===== src/rtl/cfg_arb_pkg.sv =====
// Shared definitions for the configuration-space arbiter: state encoding,
// default bus widths and small sizing helpers.
package cfg_arb_pkg;

  localparam int DEF_DATA_WD = 32;
  localparam int DEF_ADDR_WD = 16;
  localparam int STRB_WD     = 4;

  typedef enum logic [1:0] {
    ST_IDLE  = 2'd0,
    ST_GRANT = 2'd1,
    ST_WAIT  = 2'd2,
    ST_RESP  = 2'd3
  } arb_state_t;

  // Bits needed for a counter that must be able to hold 'limit'.
  function automatic int cnt_width(input int limit);
    return (limit < 2) ? 1 : $clog2(limit + 1);
  endfunction

  // Bits needed to index 'n' requesters.
  function automatic int idx_width(input int n);
    return (n < 2) ? 1 : $clog2(n);
  endfunction

endpackage


===== src/rtl/cfg_space_arbiter_if.sv =====
// Requester-side and config-space-side signals of the arbiter.
// The arbiter uses the master view (it masters the config-space port);
// the surrounding environment uses the slave view.
interface cfg_space_arbiter_if
  import cfg_arb_pkg::*;
#(
  parameter int DATA_WD = DEF_DATA_WD,
  parameter int ADDR_WD = DEF_ADDR_WD,
  parameter int NUM_REQ = 4
);

  logic [NUM_REQ-1:0]         REQ;
  logic [NUM_REQ-1:0]         REQ_WRITE;
  logic [NUM_REQ*ADDR_WD-1:0] REQ_ADDR;
  logic [NUM_REQ*DATA_WD-1:0] REQ_DATA;
  logic [NUM_REQ*STRB_WD-1:0] REQ_STRB;
  logic [NUM_REQ-1:0]         GRANT;
  logic [NUM_REQ-1:0]         ACK;
  logic [NUM_REQ-1:0]         VALID;
  logic [DATA_WD-1:0]         RDATA;
  logic                       TMO_ERR;

  logic                       CS_REQ;
  logic                       CS_WRITE;
  logic [ADDR_WD-1:0]         CS_ADDR;
  logic [DATA_WD-1:0]         CS_WDATA;
  logic [STRB_WD-1:0]         CS_STRB;
  logic                       CS_ACK;
  logic                       CS_VALID;
  logic [DATA_WD-1:0]         CS_RDATA;

  modport master (
    input  REQ, REQ_WRITE, REQ_ADDR, REQ_DATA, REQ_STRB,
    output GRANT, ACK, VALID, RDATA, TMO_ERR,
    output CS_REQ, CS_WRITE, CS_ADDR, CS_WDATA, CS_STRB,
    input  CS_ACK, CS_VALID, CS_RDATA
  );

  modport slave (
    output REQ, REQ_WRITE, REQ_ADDR, REQ_DATA, REQ_STRB,
    input  GRANT, ACK, VALID, RDATA, TMO_ERR,
    input  CS_REQ, CS_WRITE, CS_ADDR, CS_WDATA, CS_STRB,
    output CS_ACK, CS_VALID, CS_RDATA
  );

endinterface


===== src/rtl/cfg_space_arbiter_rr_picker.sv =====
// Round-robin picker: selects the first requesting index at or after the
// pointer, wrapping around. Purely combinational.
module rr_picker #(
  parameter int NUM_REQ = 4,
  parameter int PTR_W   = 2
) (
  input  logic [NUM_REQ-1:0] req,
  input  logic [PTR_W-1:0]   ptr,
  output logic [NUM_REQ-1:0] pick,
  output logic [PTR_W-1:0]   pick_idx,
  output logic               any
);

  // Index reached by stepping 'off' positions past 'p', modulo NUM_REQ.
  function automatic logic [PTR_W-1:0] wrap(input logic [PTR_W-1:0] p, input int off);
    int s;
    s = int'(p) + off;
    if (s >= NUM_REQ) s = s - NUM_REQ;
    return PTR_W'(s);
  endfunction

  // Scan from farthest to nearest so the last hit is the closest to the pointer.
  always_comb begin
    pick_idx = '0;
    for (int i = NUM_REQ - 1; i >= 0; i--) begin
      if (req[wrap(ptr, i)]) pick_idx = wrap(ptr, i);
    end
  end

  assign any  = |req;
  assign pick = any ? (NUM_REQ'(1) << pick_idx) : '0;

endmodule


===== src/rtl/cfg_space_arbiter.sv =====
// Round-robin arbiter and sequencer for the shared configuration-space port.
// One requester is granted at a time; its command is latched and presented
// to config space until CS_ACK or the timeout watchdog ends the transaction,
// then the completion is returned to that requester for one cycle.
module cfg_space_arbiter
  import cfg_arb_pkg::*;
#(
  parameter int DATA_WD     = DEF_DATA_WD,
  parameter int ADDR_WD     = DEF_ADDR_WD,
  parameter int NUM_REQ     = 4,
  parameter int TIMEOUT_CYC = 255
) (
  input logic                 S_CLK,
  input logic                 PRESETn,
  cfg_space_arbiter_if.master bus
);

  localparam int PTR_W = idx_width(NUM_REQ);
  localparam int CNT_W = cnt_width(TIMEOUT_CYC);
  localparam logic [CNT_W-1:0] TMO_LIMIT = CNT_W'(TIMEOUT_CYC);
  localparam logic             TMO_EN    = (TIMEOUT_CYC > 0);

  arb_state_t state, state_nxt;

  logic [PTR_W-1:0]   ptr;
  logic [PTR_W-1:0]   idx;
  logic [NUM_REQ-1:0] sel;

  logic [NUM_REQ-1:0] pick_onehot;
  logic [PTR_W-1:0]   pick_idx;
  logic               pick_any;

  logic [CNT_W-1:0]   tmo_cnt;
  logic               tmo_hit;

  logic [NUM_REQ-1:0] grant, ack, valid;
  logic [DATA_WD-1:0] rdata;
  logic               tmo_err;
  logic               cs_req, cs_write;
  logic [ADDR_WD-1:0] cs_addr;
  logic [DATA_WD-1:0] cs_wdata;
  logic [STRB_WD-1:0] cs_strb;

  // Per-requester views of the flattened command buses.
  logic [ADDR_WD-1:0] addr_arr [NUM_REQ];
  logic [DATA_WD-1:0] data_arr [NUM_REQ];
  logic [STRB_WD-1:0] strb_arr [NUM_REQ];

  for (genvar g = 0; g < NUM_REQ; g++) begin : g_unpack
    assign addr_arr[g] = bus.REQ_ADDR[g*ADDR_WD +: ADDR_WD];
    assign data_arr[g] = bus.REQ_DATA[g*DATA_WD +: DATA_WD];
    assign strb_arr[g] = bus.REQ_STRB[g*STRB_WD +: STRB_WD];
  end

  rr_picker #(
    .NUM_REQ (NUM_REQ),
    .PTR_W   (PTR_W)
  ) u_picker (
    .req      (bus.REQ),
    .ptr      (ptr),
    .pick     (pick_onehot),
    .pick_idx (pick_idx),
    .any      (pick_any)
  );

  // Watchdog expiry; a simultaneous CS_ACK takes precedence downstream.
  assign tmo_hit = TMO_EN && (tmo_cnt == TMO_LIMIT);

  // State register.
  always_ff @(posedge S_CLK) begin
    if (!PRESETn) state <= ST_IDLE;
    else          state <= state_nxt;
  end

  // Next-state decode.
  always_comb begin
    state_nxt = state;
    case (state)
      ST_IDLE:  if (pick_any) state_nxt = ST_GRANT;
      ST_GRANT: state_nxt = ST_WAIT;
      ST_WAIT:  if (bus.CS_ACK || tmo_hit) state_nxt = ST_RESP;
      ST_RESP:  state_nxt = ST_IDLE;
      default:  state_nxt = ST_IDLE;
    endcase
  end

  // Winner selection, grant pulse and round-robin pointer advance.
  always_ff @(posedge S_CLK) begin
    if (!PRESETn) begin
      ptr   <= '0;
      idx   <= '0;
      sel   <= '0;
      grant <= '0;
    end else begin
      case (state)
        ST_IDLE: begin
          if (pick_any) begin
            idx   <= pick_idx;
            sel   <= pick_onehot;
            grant <= pick_onehot;
          end
        end
        ST_GRANT: grant <= '0;
        ST_RESP:  ptr <= (idx == PTR_W'(NUM_REQ - 1)) ? '0 : idx + 1'b1;
        default: ;
      endcase
    end
  end

  // Command register: captured at the end of the grant cycle, held through WAIT.
  always_ff @(posedge S_CLK) begin
    if (!PRESETn) begin
      cs_req   <= 1'b0;
      cs_write <= 1'b0;
      cs_addr  <= '0;
      cs_wdata <= '0;
      cs_strb  <= '0;
    end else begin
      case (state)
        ST_GRANT: begin
          cs_req   <= 1'b1;
          cs_write <= bus.REQ_WRITE[idx];
          cs_addr  <= addr_arr[idx];
          cs_wdata <= data_arr[idx];
          cs_strb  <= strb_arr[idx];
        end
        ST_WAIT: if (bus.CS_ACK || tmo_hit) cs_req <= 1'b0;
        default: ;
      endcase
    end
  end

  // Timeout counter: zero on WAIT entry, counts every WAIT cycle.
  always_ff @(posedge S_CLK) begin
    if (!PRESETn)               tmo_cnt <= '0;
    else if (state == ST_WAIT)  tmo_cnt <= tmo_cnt + 1'b1;
    else                        tmo_cnt <= '0;
  end

  // Response register: one-cycle completion to the granted requester.
  always_ff @(posedge S_CLK) begin
    if (!PRESETn) begin
      ack     <= '0;
      valid   <= '0;
      rdata   <= '0;
      tmo_err <= 1'b0;
    end else begin
      ack     <= '0;
      valid   <= '0;
      rdata   <= '0;
      tmo_err <= 1'b0;
      if (state == ST_WAIT) begin
        if (bus.CS_ACK) begin
          ack   <= sel;
          valid <= bus.CS_VALID ? sel : '0;
          rdata <= bus.CS_VALID ? bus.CS_RDATA : '0;
        end else if (tmo_hit) begin
          ack     <= sel;
          tmo_err <= 1'b1;
        end
      end
    end
  end

  assign bus.GRANT    = grant;
  assign bus.ACK      = ack;
  assign bus.VALID    = valid;
  assign bus.RDATA    = rdata;
  assign bus.TMO_ERR  = tmo_err;
  assign bus.CS_REQ   = cs_req;
  assign bus.CS_WRITE = cs_write;
  assign bus.CS_ADDR  = cs_addr;
  assign bus.CS_WDATA = cs_wdata;
  assign bus.CS_STRB  = cs_strb;

endmodule


===== src/flat_wrapper.sv =====
// flat-port wrapper written by rule: the top's interface ports become plain ports
module cfg_space_arbiter_flat import cfg_arb_pkg::*;
#(
  parameter int DATA_WD     = DEF_DATA_WD,
  parameter int ADDR_WD     = DEF_ADDR_WD,
  parameter int NUM_REQ     = 4,
  parameter int TIMEOUT_CYC = 255
)
  (S_CLK, PRESETn, bus_REQ, bus_REQ_WRITE, bus_REQ_ADDR, bus_REQ_DATA, bus_REQ_STRB, bus_GRANT, bus_ACK, bus_VALID, bus_RDATA, bus_TMO_ERR, bus_CS_REQ, bus_CS_WRITE, bus_CS_ADDR, bus_CS_WDATA, bus_CS_STRB, bus_CS_ACK, bus_CS_VALID, bus_CS_RDATA);
  cfg_space_arbiter_if #(.DATA_WD(DATA_WD), .ADDR_WD(ADDR_WD), .NUM_REQ(NUM_REQ)) bus_i ();
  input logic S_CLK;
  input logic PRESETn;
  input wire logic [$bits(bus_i.REQ)-1:0] bus_REQ;
  input wire logic [$bits(bus_i.REQ_WRITE)-1:0] bus_REQ_WRITE;
  input wire logic [$bits(bus_i.REQ_ADDR)-1:0] bus_REQ_ADDR;
  input wire logic [$bits(bus_i.REQ_DATA)-1:0] bus_REQ_DATA;
  input wire logic [$bits(bus_i.REQ_STRB)-1:0] bus_REQ_STRB;
  output wire logic [$bits(bus_i.GRANT)-1:0] bus_GRANT;
  output wire logic [$bits(bus_i.ACK)-1:0] bus_ACK;
  output wire logic [$bits(bus_i.VALID)-1:0] bus_VALID;
  output wire logic [$bits(bus_i.RDATA)-1:0] bus_RDATA;
  output wire logic [$bits(bus_i.TMO_ERR)-1:0] bus_TMO_ERR;
  output wire logic [$bits(bus_i.CS_REQ)-1:0] bus_CS_REQ;
  output wire logic [$bits(bus_i.CS_WRITE)-1:0] bus_CS_WRITE;
  output wire logic [$bits(bus_i.CS_ADDR)-1:0] bus_CS_ADDR;
  output wire logic [$bits(bus_i.CS_WDATA)-1:0] bus_CS_WDATA;
  output wire logic [$bits(bus_i.CS_STRB)-1:0] bus_CS_STRB;
  input wire logic [$bits(bus_i.CS_ACK)-1:0] bus_CS_ACK;
  input wire logic [$bits(bus_i.CS_VALID)-1:0] bus_CS_VALID;
  input wire logic [$bits(bus_i.CS_RDATA)-1:0] bus_CS_RDATA;
  assign bus_i.REQ = bus_REQ;
  assign bus_i.REQ_WRITE = bus_REQ_WRITE;
  assign bus_i.REQ_ADDR = bus_REQ_ADDR;
  assign bus_i.REQ_DATA = bus_REQ_DATA;
  assign bus_i.REQ_STRB = bus_REQ_STRB;
  assign bus_GRANT = bus_i.GRANT;
  assign bus_ACK = bus_i.ACK;
  assign bus_VALID = bus_i.VALID;
  assign bus_RDATA = bus_i.RDATA;
  assign bus_TMO_ERR = bus_i.TMO_ERR;
  assign bus_CS_REQ = bus_i.CS_REQ;
  assign bus_CS_WRITE = bus_i.CS_WRITE;
  assign bus_CS_ADDR = bus_i.CS_ADDR;
  assign bus_CS_WDATA = bus_i.CS_WDATA;
  assign bus_CS_STRB = bus_i.CS_STRB;
  assign bus_i.CS_ACK = bus_CS_ACK;
  assign bus_i.CS_VALID = bus_CS_VALID;
  assign bus_i.CS_RDATA = bus_CS_RDATA;
  cfg_space_arbiter #(.DATA_WD(DATA_WD), .ADDR_WD(ADDR_WD), .NUM_REQ(NUM_REQ), .TIMEOUT_CYC(TIMEOUT_CYC)) u_core (.S_CLK(S_CLK), .PRESETn(PRESETn), .bus(bus_i));
endmodule

===== config.mk =====
export PLATFORM = ihp-sg13g2
export DESIGN_NAME = cfg_space_arbiter_flat
export DESIGN_NICKNAME = d
export VERILOG_FILES = /design/src/rtl/cfg_arb_pkg.sv /design/src/rtl/cfg_space_arbiter_if.sv /design/src/rtl/cfg_space_arbiter_rr_picker.sv /design/src/rtl/cfg_space_arbiter.sv /design/src/flat_wrapper.sv
export SDC_FILE = /design/constraint.sdc
export NUM_CORES = 1
export LEC_CHECK = 0
export BUFFER_PORTS_ARGS = -buffer_cell sg13g2_buf_2
export CAP_MARGIN = 20
export CORE_UTILIZATION = 47
export DETAILED_ROUTE_END_ITERATION = 10
export PLACE_DENSITY = 0.89
export REMOVE_ABC_BUFFERS = 1
export SKIP_LAST_GASP = 1
export SLEW_MARGIN = 0
export SYNTH_ARGS = -nofsm -noshare
export SYNTH_HDL_FRONTEND = slang
export SYNTH_SLANG_ARGS = --single-unit

===== constraint.sdc =====
create_clock -name S_CLK -period 1 [get_ports S_CLK]
set_input_delay 0.05 -clock S_CLK [delete_from_list [all_inputs] [get_ports S_CLK]]
set_output_delay 0.05 -clock S_CLK [all_outputs]
set_load 0.05 [all_outputs]

**After elaboration in Yosys (flattened, before gate mapping)**

Index checks and enable logic that the tools add are counted.

- Add/sub/neg operators: 9
- Order comparisons: 10
- Eq/ne operators: 7
- Shift operators: 1
- Mux-type cells: 38
- Bitwise operators: 3
- Reductions and logical operators: 12

Operators with widths:

| kind | count |
|---|---|
| $bmux W32 S2 | 1 |
| $mux W32 | 2 |
| $bmux W16 S2 | 1 |
| $mux W16 | 2 |
| $mux W2 | 11 |
| $mux W4 | 5 |
| $lt A2 B3 Y1 const B | 5 |
| $ge A3 B3 Y1 const B | 4 |
| $bmux W1 S2 | 5 |
| $reduce_and A2 Y1 | 5 |
| $add A8 B1 Y8 const B | 1 |
| $bmux W4 S2 | 1 |
| $eq A8 B8 Y1 const B | 1 |
| $pmux W2 S4 | 1 |
| $pmux W4 S2 | 1 |
| $sub A2 B1 Y2 const B | 4 |
| $mux W1 | 7 |
| $add A2 B2 Y3 const B | 2 |
| $eq A2 B2 Y1 const B | 3 |
| $reduce_and A4 Y1 | 1 |
| $reduce_bool A2 Y1 | 2 |
| $reduce_or A4 Y1 | 1 |
| $shl A1 B2 Y4 const A | 1 |
| $add A2 B1 Y3 const B | 1 |
| 11 further kinds | 12 |

- Register bits after elaboration: 117
- Input bits: 252
- Output and inout bits: 99

**Depth between registers and ports, before layout**

Gate-level depths: netlist of run 1.

- Depth in word-level cells: 12
- Gate-level depth with buffers: 7

**Hierarchy**

From an unflattened synthesis of run 1, not the netlist that was laid out.

- Cell total of the unflattened synthesis: 664
- Area, all modules: 11989.6 um2

Modules (own cells, without submodules):

| module | times used | cells each | area each (um2) | seq. area each (um2) |
|---|---|---|---|---|
| cfg_space_arbiter | 1 | 630 | 11641.2 | 5731.7 |
| rr_picker | 1 | 34 | 348.4 | 0.0 |

**Least setup slack after synthesis of run 1**

No wires, ideal clock.

- Path kind: reg2reg
- Start point: register u_core.tmo_cnt[0]
- End point: register u_core.tmo_cnt[7]
- Setup time: 0.121 ns
- Arrival time: 0.760 ns
- Required time: 0.879 ns
- Path slack: 0.119 ns
- Cell stages (with the launch flop): 6
- Period minus slack after synthesis: 0.881 ns
- Path through: dfrbpq_1 -> and4_1 -> buf_2 -> nand4_1 -> xnor2_1 -> nor2_1

- Longest elaborated chain between the ends: 1

RTL lines:

| item | RTL line | text |
|---|---|---|
| start: declaration | cfg_space_arbiter.sv:33 | `logic [CNT_W-1:0] tmo_cnt;` |
| start signal: assignment | cfg_space_arbiter.sv:136 | `else if (state == ST_WAIT) tmo_cnt <= tmo_cnt + 1'b1;` |
| $add A8 B1 Y8 | cfg_space_arbiter.sv:136 |  |

No other way between the ends.
A chain may end at the register's enable or synchronous reset.

**Worst setup path in the final report of run 1**

- Start point: register u_core.ptr[0]
- End point: register u_core.sel[3]

- Longest elaborated chain between the ends: 10
- Elaborated cells on any way between the ends: 28

RTL lines:

| item | RTL line | text |
|---|---|---|
| start: declaration | cfg_space_arbiter.sv:25 | `logic [PTR_W-1:0] ptr;` |
| start signal: assignment | cfg_space_arbiter.sv:104 | `ST_RESP: ptr <= (idx == PTR_W'(NUM_REQ - 1)) ? '0 : idx + 1'b1;` |
| $add A2 B2 Y3 | cfg_space_arbiter_rr_picker.sv:17 | `s = int'(p) + off;` |
| $ge A3 B3 Y1 or $sub A2 B1 Y2 (tied branches) | cfg_space_arbiter_rr_picker.sv:18 | `if (s >= NUM_REQ) s = s - NUM_REQ;` |
| $mux W2 | cfg_space_arbiter_rr_picker.sv:18 |  |
| $bmux W1 S2 | cfg_space_arbiter_rr_picker.sv:26 | `if (req[wrap(ptr, i)]) pick_idx = wrap(ptr, i);` |
| $mux W1 (implied by the code) | cfg_space_arbiter_rr_picker.sv:26 |  |
| $mux W2 (3 in series) | cfg_space_arbiter_rr_picker.sv:26 |  |
| $mux W2 * | cfg_space_arbiter_rr_picker.sv:26 |  |
| $shl A1 B2 Y4 * | cfg_space_arbiter_rr_picker.sv:31 | `assign pick = any ? (NUM_REQ'(1) << pick_idx) : '0;` |
| end signal: assignment | cfg_space_arbiter.sv:99 | `sel <= pick_onehot;` |
| end: declaration | cfg_space_arbiter.sv:27 | `logic [NUM_REQ-1:0] sel;` |

Every way passes the cells marked *; elsewhere a longest branch is shown, timed or not. The select of a mux whose other input is x is not followed.

==> results of run 1 <==
==> registers in the layout, indices dropped and copies added, names as in the netlist <==
name	flops
u_core.bus.VALID	4
u_core.bus.RDATA	32
u_core.bus.GRANT	4
u_core.tmo_cnt	8
u_core.bus.TMO_ERR	1
u_core.bus.CS_STRB	4
u_core.bus.CS_WDATA	32
u_core.bus.ACK	4
u_core.ptr	2
u_core.bus.CS_REQ	1
u_core.state	2
u_core.bus.CS_ADDR	16
u_core.sel	4
u_core.idx	2
u_core.bus.CS_WRITE	1
==> layer usage <==
layer / up-vias / wire [um] / track usage, %
Metal5: - / 21 / 0
Metal2: 2716 / 20300 / 35.5
Metal3: 160 / 12500 / 16.6
Metal1: 3008 / - / -
Metal4: 2 / 1260 / 0.515
==> through the flow <==
step,instances,setup WS (ns)
after floorplan,579,-1.49
after global placement,1001,0.0393
after detailed placement,1001,0.00325
after CTS,1095,0.0138
after global routing,1099,-0.0418
final,1099,0.0381
==> layout by cell type (no fill, tap or decap), drive strengths merged, types with 5 or more instances in the layout <==
| cell type | instances |
|---|---|
| nand3 | 8 |
| mux4 | 53 |
| buf | 475 |
| xnor2 | 5 |
| nand2b | 54 |
| a21oi | 61 |
| o21ai | 13 |
| dlygate4sd3 | 34 |
| nor2 | 12 |
| nand2 | 59 |
| and2 | 40 |
| dfrbpq | 117 |
| inv | 17 |
| tiehi | 117 |
==> report_power, final <==
part	switching, uW	internal, uW
clock network	1920	4760
registers	104	6710
logic	1220	1270
total	3250	12700
==> worst min-delay path by stage <==
stage	start	endpoint	slack, ns	depth (start not counted)
4_1_cts	bus_REQ_DATA[10]	u_core.bus.CS_WDATA[10]$_SDFFE_PN0P_	0.02	4
2_1_floorplan	bus_CS_ACK	u_core.bus.TMO_ERR$_SDFF_PP0_	0.11	1
3_3_place_gp	bus_CS_RDATA[5]	u_core.bus.RDATA[5]$_SDFF_PN0_	0.20	2
5_1_grt	bus_REQ_DATA[15]	u_core.bus.CS_WDATA[15]$_SDFFE_PN0P_	0.03	4
3_5_place_dp	bus_CS_RDATA[26]	u_core.bus.RDATA[26]$_SDFF_PN0_	0.20	2
6_report	bus_REQ_DATA[10]	u_core.bus.CS_WDATA[10]$_SDFFE_PN0P_	0.04	4
==> area by class of cell <==
class | count | area, um^2 | share of cell area (%)
multi-input cells | 339 | 4670 | 26.7
tie cells | 117 | 849 | 4.86
flip-flops and latches | 117 | 5730 | 32.8
clock inverters | 11 | 59.9 | 0.342
clock buffers | 49 | 1500 | 8.60
repair buffers | 460 | 4620 | 26.5
inverters | 6 | 38.1 | 0.218
==> cells by family after synthesis <==
logic type	Yosys count	share of synthesized area [%]
compound gates	78	6.68
buf+inv	49	5.01
other cells	1	0.0663
mux	53	18.5
flops	117	52.4
simple gates	199	16.2
xor+xnor	9	1.19
==> repair_timing <==
action                                  4_1_cts  5_1_grt
hold endpoints to repair                     38        0
resized for setup                             2       12
endpoints found under the setup margin       13       29
pin swaps                                     0        1
hold buffers                                 34        0
setup buffers                                 0        4
==> worst max-delay path, cell delays in order (launching register included) <==
cell and delay [ns]:
dfrbpq_1 0.21, nor2b_1 0.06, nor4_2 0.22, o21ai_1 0.13, buf_4 0.11, o21ai_1 0.11
==> impl_metrics.py, run 1 <==
metrics = {
    "clocking": {
        "insertion_delay_ns": 0.36,
        "clkTransAtPathRegs_ns": 0.03,
        "cts_tree": "built",
        "h-tree-depth": 5,
        "cts_buffers": 49,
        "root_buffer": "buf_8",
        "cts_max_path_buffers": 3,
        "cts_sinks": 117,
    },
    "finish": {
        "layout-drive-gt1-share_pct": 41.2,
        "num-fill-cells": 871,
        "n_antenna_cell": 0,
        "area_delta_synth_final_pct": 59.8,
        "finish.instance_area_um2": 17500,
        "fin_util_pct": 77.9,
        "final_nets": 1342,
    },
    "routing": {
        "firstDrtPassIters": 4,
        "drc": 0,
        "drt-initial-drc-count": 378,
        "ant_nets": 0,
        "wire_per_inst_um": 31.0,
        "routed_wl_um": 34100,
        "num_vias": 5886,
        "viasPerCell": 5.36,
    },
    "timing": {
        "slew_headroom_pct": 90.5,
        "skew_ns": 0.00728,
        "max_freq_ghz": 1.04,
        "drv_fanout": 1,
        "setup_viol": 0,
        "rsz0062_at_grt": "yes",
        "slew_viol_final": 0,
        "timing.final.crit_share_pct": 96.2,
        "tightest_slew_ns": 0.237,
        "worst_hold_slack_ns": 0.0436,
        "setup_tns_ns": 0,
        "hold_viol": 0,
        "fin_crit_ns": 0.962,
    },
    "worst_setup_path": {
        "cp.arrival_ns": 1.18,
        "r2r_cells": 5,
        "path_class": "reg2reg",
        "critPathCaptureType": "register",
        "regToRegSetupSlack_ns": 0.04,
        "worst_r2r_endpoint": "u_core.sel[3]$_SDFFE_PN0P_",
        "reg2reg_from": "u_core.ptr[0]$_SDFFE_PN0P_",
        "crit_path_start": "u_core.ptr[0]$_SDFFE_PN0P_",
        "startpoint_type": "register",
        "crit_fanout": 4,
        "crit_end": "u_core.sel[3]$_SDFFE_PN0P_",
        "required_ns": 1.22,
    },
    "yosys": {
        "synth_most_common_cell": "dfrbpq_1",
        "synth.avg_cell_area_um2": 21.6,
        "synth-main-ff-cell": "dfrbpq_1",
        "synth_area_um2": 10900,
        "synth_top_area_share_pct": 52.4,
        "yosysTopAreaCell": "dfrbpq_1",
        "synth_cell_types": 33,
        "yosys_warnings": 1,
        "synth_commonest_cells": "dfrbpq_1, a21oi_1, nand2_1",
        "yosysSeqAreaShare_pct": 52.4,
        "syn_inst": 506,
        "netlist_top_cells_area": "dfrbpq_1, mux4_1, a21oi_1, nand2b_1, nand2_1",
        "ys_seq_elements": 117,
    },
    "floorplanning": {
        "initial_core_util_pct": 48.8,
        "die-area_um2": 35200,
        "rows": 39,
        "taps": 0,
        "core-area_um2": 22400,
        "fp.dieW_um": 188,
        "fp.dieH_um": 188,
        "design.portCount": 351,
    },
    "pwr": {
        "total_power_uw": 16000,
        "powerDensity_nw_per_um2": 915,
        "cellLeakagePower_uw": 0.479,
        "peakVddDrop_mv": 22.0,
    },
    "status": {
        "violations": "fanout limit",
        "outcome": "finished with violations",
    },
    "global_route": {
        "grt_max_degree": 17,
        "grt_pass1_wl_um": 49200,
        "grt_overflow_total": 0,
        "grt_use_total_pct": 12.6,
        "first_global_vias": 6106,
        "antenna_found_initial": 0,
    },
    "job": {
        "maxCapViolations": 0,
    },
    "placement": {
        "gp_congestion": 0.596,
        "hpwlAfterDp_um": 26600,
        "place.port_buffers": 350,
        "place_area_um2": 15300,
    },
    "worst_hold_path": {
        "hp-class": "in2reg",
    },
}
Power figures use the tool's default switching activity.
==> run 2: changes to the inputs <==
--- a/config.mk
+++ b/config.mk
@@ -7,9 +7,9 @@
 export LEC_CHECK = 0
 export BUFFER_PORTS_ARGS = -buffer_cell sg13g2_buf_2
 export CAP_MARGIN = 20
-export CORE_UTILIZATION = 47
+export CORE_UTILIZATION = 38
 export DETAILED_ROUTE_END_ITERATION = 10
-export PLACE_DENSITY = 0.89
+export PLACE_DENSITY = 0.75
 export REMOVE_ABC_BUFFERS = 1
 export SKIP_LAST_GASP = 1
 export SLEW_MARGIN = 0
==> impl_metrics.py, run 2 (synthesized netlist as in run 1, its figures left out) <==
metrics = {
    "status": {
        "outcome": "finished with violations",
        "violations": "fanout limit",
    },
    "worst_setup_path": {
        "path_class": "reg2reg",
        "crit_fanout": 8,
        "crit_path_start": "u_core.state[0]$_SDFFE_PN0P_",
        "critPathCaptureType": "register",
        "cp.arrival_ns": 1.20,
        "reg2reg_from": "u_core.state[0]$_SDFFE_PN0P_",
        "startpoint_type": "register",
        "required_ns": 1.24,
    },
    "global_route": {
        "first_global_vias": 6068,
        "grt_pass1_wl_um": 46200,
        "grt_max_degree": 17,
        "antenna_found_initial": 0,
        "grt_overflow_total": 0,
        "grt_use_total_pct": 9.99,
    },
    "placement": {
        "place.port_buffers": 350,
        "hpwlAfterDp_um": 25600,
        "dp_slack_ns": -0.172,
        "gp_congestion": 0.580,
    },
    "routing": {
        "drt-initial-drc-count": 279,
        "wire_per_inst_um": 29.2,
        "drc": 0,
        "num_vias": 5643,
        "routed_wl_um": 32200,
        "firstDrtPassIters": 5,
        "ant_nets": 0,
        "viasPerCell": 5.12,
    },
    "finish": {
        "final_cell_mix": "buf_2, tiehi, dfrbpq_1, a21oi_1, nand2_1",
        "layout-drive-gt1-share_pct": 42.1,
        "fin_util_pct": 62.6,
        "final_common_cell": "buf_2",
        "area_delta_synth_final_pct": 60.9,
        "final_nets": 1346,
        "num-fill-cells": 1413,
        "n_antenna_cell": 0,
    },
    "floorplanning": {
        "fp.dieH_um": 205,
        "taps": 0,
        "initial_core_util_pct": 38.9,
        "fp.dieW_um": 205,
        "rows": 44,
        "core-area_um2": 28100,
        "design.portCount": 351,
        "die-area_um2": 41900,
    },
    "timing": {
        "setup_slack_ns": 0.0392,
        "hold_viol": 0,
        "slew_viol_final": 0,
        "skew_ns": 0.00954,
        "tightest_slew_ns": 0.268,
        "fin_crit_ns": 0.961,
        "max_freq_ghz": 1.04,
        "setup_viol": 0,
        "rsz0062_at_grt": "yes",
        "slew_headroom_pct": 89.3,
        "drv_fanout": 1,
        "timing.final.crit_share_pct": 96.1,
    },
    "clocking": {
        "cts_tree": "built",
        "clkTransAtPathRegs_ns": 0.02,
        "cts_buffers": 49,
        "cts_max_path_buffers": 3,
        "insertion_delay_ns": 0.37,
        "root_buffer": "buf_8",
        "cts_sinks": 117,
        "h-tree-depth": 5,
    },
    "pwr": {
        "clockPowerShare_pct": 41.6,
        "switchingPower_uw": 3180,
        "powerDensity_nw_per_um2": 907,
        "peakVddDrop_mv": 11.6,
        "p_sw_share_pct": 19.9,
        "cellLeakagePower_uw": 0.809,
        "p_int_uw": 12800,
        "p_seq_share_pct": 42.7,
        "power_frac_comb_pct": 15.7,
    },
    "worst_hold_path": {
        "min_from": "bus_REQ[2]",
        "hp-class": "in2reg",
    },
    "job": {
        "maxCapViolations": 0,
    },
}
[run 2: cell count changes in the layout (fill, tap and decap cells not counted), sizes merged]
| cell | change |
|---|---|
| buf | +4 |
[run 2: worst paths after layout]
| kind | endpoint | slack (ns) | depth (start not counted) |
|---|---|---|---|
| setup / recovery | u_core.bus.RDATA[14]$_SDFF_PN0_ | 0.04 | 5 |
| hold / removal | u_core.state[0]$_SDFFE_PN0P_ | 0.04 | 4 |
| setup reg to reg | u_core.bus.RDATA[14]$_SDFF_PN0_ | 0.04 | 5 |
| hold reg to reg | u_core.bus.VALID[3]$_SDFF_PN0_ | 0.29 | 1 |
[run 2: layout make-up]
cell class,count,area (um^2),area share (%)
flip-flops and latches,117,5740,32.6
multi-input cells,339,4670,26.5
tie cells,117,849,4.82
clock buffers,49,1500,8.55
repair buffers,464,4740,26.9
inverters,6,38.1,0.216
clock inverters,11,59.9,0.340
[run 2: per-layer routing]
| layer | global-route usage, % | part of all wire (%) | wire length (um) | up-vias |
|---|---|---|---|---|
| Metal5 | 0 | 0 | 0 | - |
| Metal4 | 0.0744 | 2.3 | 745 | 0 |
| Metal3 | 14.2 | 38 | 12300 | 80 |
| Metal2 | 27.1 | 59 | 19100 | 2556 |
| Metal1 | - | - | - | 3007 |
[run 2: worst max-delay path, stage by stage, from the launching register on]
cell and delay (ns):
dfrbpq_2 0.20, nor2b_2 0.07, and4_2 0.24, buf_8 0.11
buf_4 0.11, and2_1 0.11
[run 2: through the flow]
stage | setup TNS [ns] | area, um^2 | power, uW | hold WS (ns) | std cells
2_1_floorplan | -84.95 | 11300 | 8460 | 0.111 | 579
3_3_place_gp | 0 | 15200 | 9150 | 0.200 | 995
3_5_place_dp | -2.86 | 15300 | 9190 | 0.201 | 998
4_1_cts | 0 | 17400 | 16000 | 0.0180 | 1096
5_1_grt | -0.0692 | 17600 | 16500 | 0.0251 | 1103
6_report | 0 | 17600 | 16000 | 0.0362 | 1103
[run 2: power groups by stage]
stage	clock network [uW]	registers (uW)	logic [uW]
floorplan	0	7330	1130
global placement	0	6860	2290
detailed placement	0	6870	2320
CTS	6720	6820	2430
global route	6990	6840	2670
finish	6640	6820	2500
[run 2: repair_timing]
action,4_1_cts,5_1_grt
gates resized for setup,8,24
endpoints found under the setup margin,60,65
hold endpoints to repair,38,0
hold buffers,34,0
setup buffers,4,7
pin swaps,1,6
==> run 3: changes to the inputs <==
--- a/config.mk
+++ b/config.mk
@@ -7,9 +7,10 @@
 export LEC_CHECK = 0
 export BUFFER_PORTS_ARGS = -buffer_cell sg13g2_buf_2
 export CAP_MARGIN = 20
-export CORE_UTILIZATION = 38
+export CORE_UTILIZATION = 28
 export DETAILED_ROUTE_END_ITERATION = 10
-export PLACE_DENSITY = 0.75
+export GPL_TIMING_DRIVEN = 1
+export PLACE_DENSITY = 0.6
 export REMOVE_ABC_BUFFERS = 1
 export SKIP_LAST_GASP = 1
 export SLEW_MARGIN = 0
==> impl_metrics.py, run 3 (synthesized netlist as in run 1, its figures left out) <==
metrics = {
    "clocking": {
        "cts_max_path_buffers": 3,
        "root_buffer": "buf_8",
        "cts_tree": "built",
        "insertion_delay_ns": 0.37,
        "clkTransAtPathRegs_ns": 0.02,
        "cts_buffers": 49,
        "h-tree-depth": 5,
        "cts_sinks": 117,
    },
    "worst_setup_path": {
        "critPathCaptureType": "register",
        "path_class": "reg2reg",
        "required_ns": 1.25,
        "crit_fanout": 7,
        "r2r_cells": 5,
        "cp.arrival_ns": 1.20,
        "startpoint_type": "register",
    },
    "floorplanning": {
        "core-area_um2": 38000,
        "die-area_um2": 54100,
        "initial_core_util_pct": 28.8,
        "design.portCount": 351,
        "taps": 0,
        "fp.dieW_um": 233,
        "rows": 51,
        "fp.dieH_um": 233,
    },
    "status": {
        "violations": "fanout limit",
        "outcome": "finished with violations",
    },
    "global_route": {
        "grt_max_degree": 17,
        "grt_use_total_pct": 7.71,
        "first_global_vias": 6144,
        "antenna_found_initial": 0,
        "grt_pass1_wl_um": 46700,
        "grt_overflow_total": 0,
    },
    "timing": {
        "slew_headroom_pct": 93.1,
        "rsz0062_at_grt": "yes",
        "tightest_slew_ns": 0.174,
        "drv_fanout": 1,
        "slew_viol_final": 0,
        "max_freq_ghz": 1.05,
        "setup_tns_ns": 0,
        "timing.final.crit_share_pct": 95.2,
        "fin_crit_ns": 0.952,
        "setup_viol": 0,
        "skew_ns": 0.00953,
        "hold_viol": 0,
    },
    "pwr": {
        "peakVddDrop_mv": 13.4,
        "p_sw_share_pct": 20.0,
        "switchingPower_uw": 3210,
        "powerDensity_nw_per_um2": 901,
        "clockPowerShare_pct": 41.6,
        "cellLeakagePower_uw": 1.40,
        "p_seq_share_pct": 42.5,
        "power_frac_comb_pct": 15.8,
        "total_power_uw": 16000,
        "p_int_uw": 12800,
    },
    "finish": {
        "final_common_cell": "buf_2",
        "n_antenna_cell": 0,
        "final_nets": 1369,
        "fin_util_pct": 46.7,
        "final_cell_mix": "buf_2, tiehi, dfrbpq_1, nand2_1, a21oi_1",
        "area_delta_synth_final_pct": 62.4,
        "finalNonFillerCells": 1126,
        "layout-drive-gt1-share_pct": 41.7,
    },
    "placement": {
        "place.port_buffers": 350,
        "gp_congestion": 0.558,
        "dpl.cell_count": 1023,
        "hpwlAfterDp_um": 26200,
    },
    "routing": {
        "drt-initial-drc-count": 285,
        "wire_per_inst_um": 28.6,
        "viasPerCell": 4.99,
        "num_vias": 5623,
        "routed_wl_um": 32200,
        "firstDrtPassIters": 4,
        "drc": 0,
        "ant_nets": 0,
    },
    "job": {
        "maxCapViolations": 0,
    },
    "worst_hold_path": {
        "hold_depth": 4,
        "hp-class": "in2reg",
    },
}
run 3: critical path, cell delays in order, from the launching register on:
cell and delay (ns):
dfrbpq_1 0.22, buf_2 0.14, and4_1 0.17, buf_8 0.09, buf_2 0.10, and2_1 0.10
run 3: routing by layer:
metal	wire length (um)	share of wire (%)	track usage (%)
Metal2	18600	58	20.0
Metal3	13200	41	11.7
Metal4	389	1.2	0
Metal5	0	0	0
run 3: power groups by stage:
stage                     clock, uW  sequential [uW]  combinational, uW
after floorplan                   0             7330               1130
after global placement            0             6850               2340
after detailed placement          0             6860               2360
after CTS                      6800             6810               2480
after global routing           7090             6830               2710
final                          6670             6810               2540
run 3: stage by stage:
stage                     cell area (um^2)  setup WS (ns)  hold WS, ns
final                                17800         0.0481       0.0378
after global routing                 17800        -0.0244      0.00686
after CTS                            17600        -0.0158      0.00105
after detailed placement             15400         -0.154        0.202
after global placement               15400        -0.0336        0.201
after floorplan                      11300          -1.49        0.111
run 3: what timing repair did:
item,4_1_cts,5_1_grt
endpoints found under the setup margin,52,69
gates resized for setup,7,33
setup buffers,7,4
pin swaps,2,3
hold buffers,34,0
hold endpoints to repair,35,0
run 3: final cells by class:
cell class                      count  area, um^2
Inverter                            6        38.1
Fill cell                        2249       20300
Multi-Input combinational cell    339        4690
Clock inverter                     11        59.9
Clock buffer                       49        1500
Sequential cell                   117        5740
Timing Repair Buffer              487        4890
Tie cell                          117         849
run 3: final timing paths:
| check | start | to | slack, ns |
|---|---|---|---|
| setup / recovery | u_core.state[1]$_SDFFE_PN0P_ | u_core.bus.RDATA[20]$_SDFF_PN0_ | 0.05 |
| hold / removal | bus_REQ_DATA[3] | u_core.bus.CS_WDATA[3]$_SDFFE_PN0P_ | 0.04 |
| setup reg to reg | u_core.state[1]$_SDFFE_PN0P_ | u_core.bus.RDATA[20]$_SDFF_PN0_ | 0.05 |
| hold reg to reg | u_core.sel[3]$_SDFFE_PN0P_ | u_core.bus.VALID[3]$_SDFF_PN0_ | 0.28 |
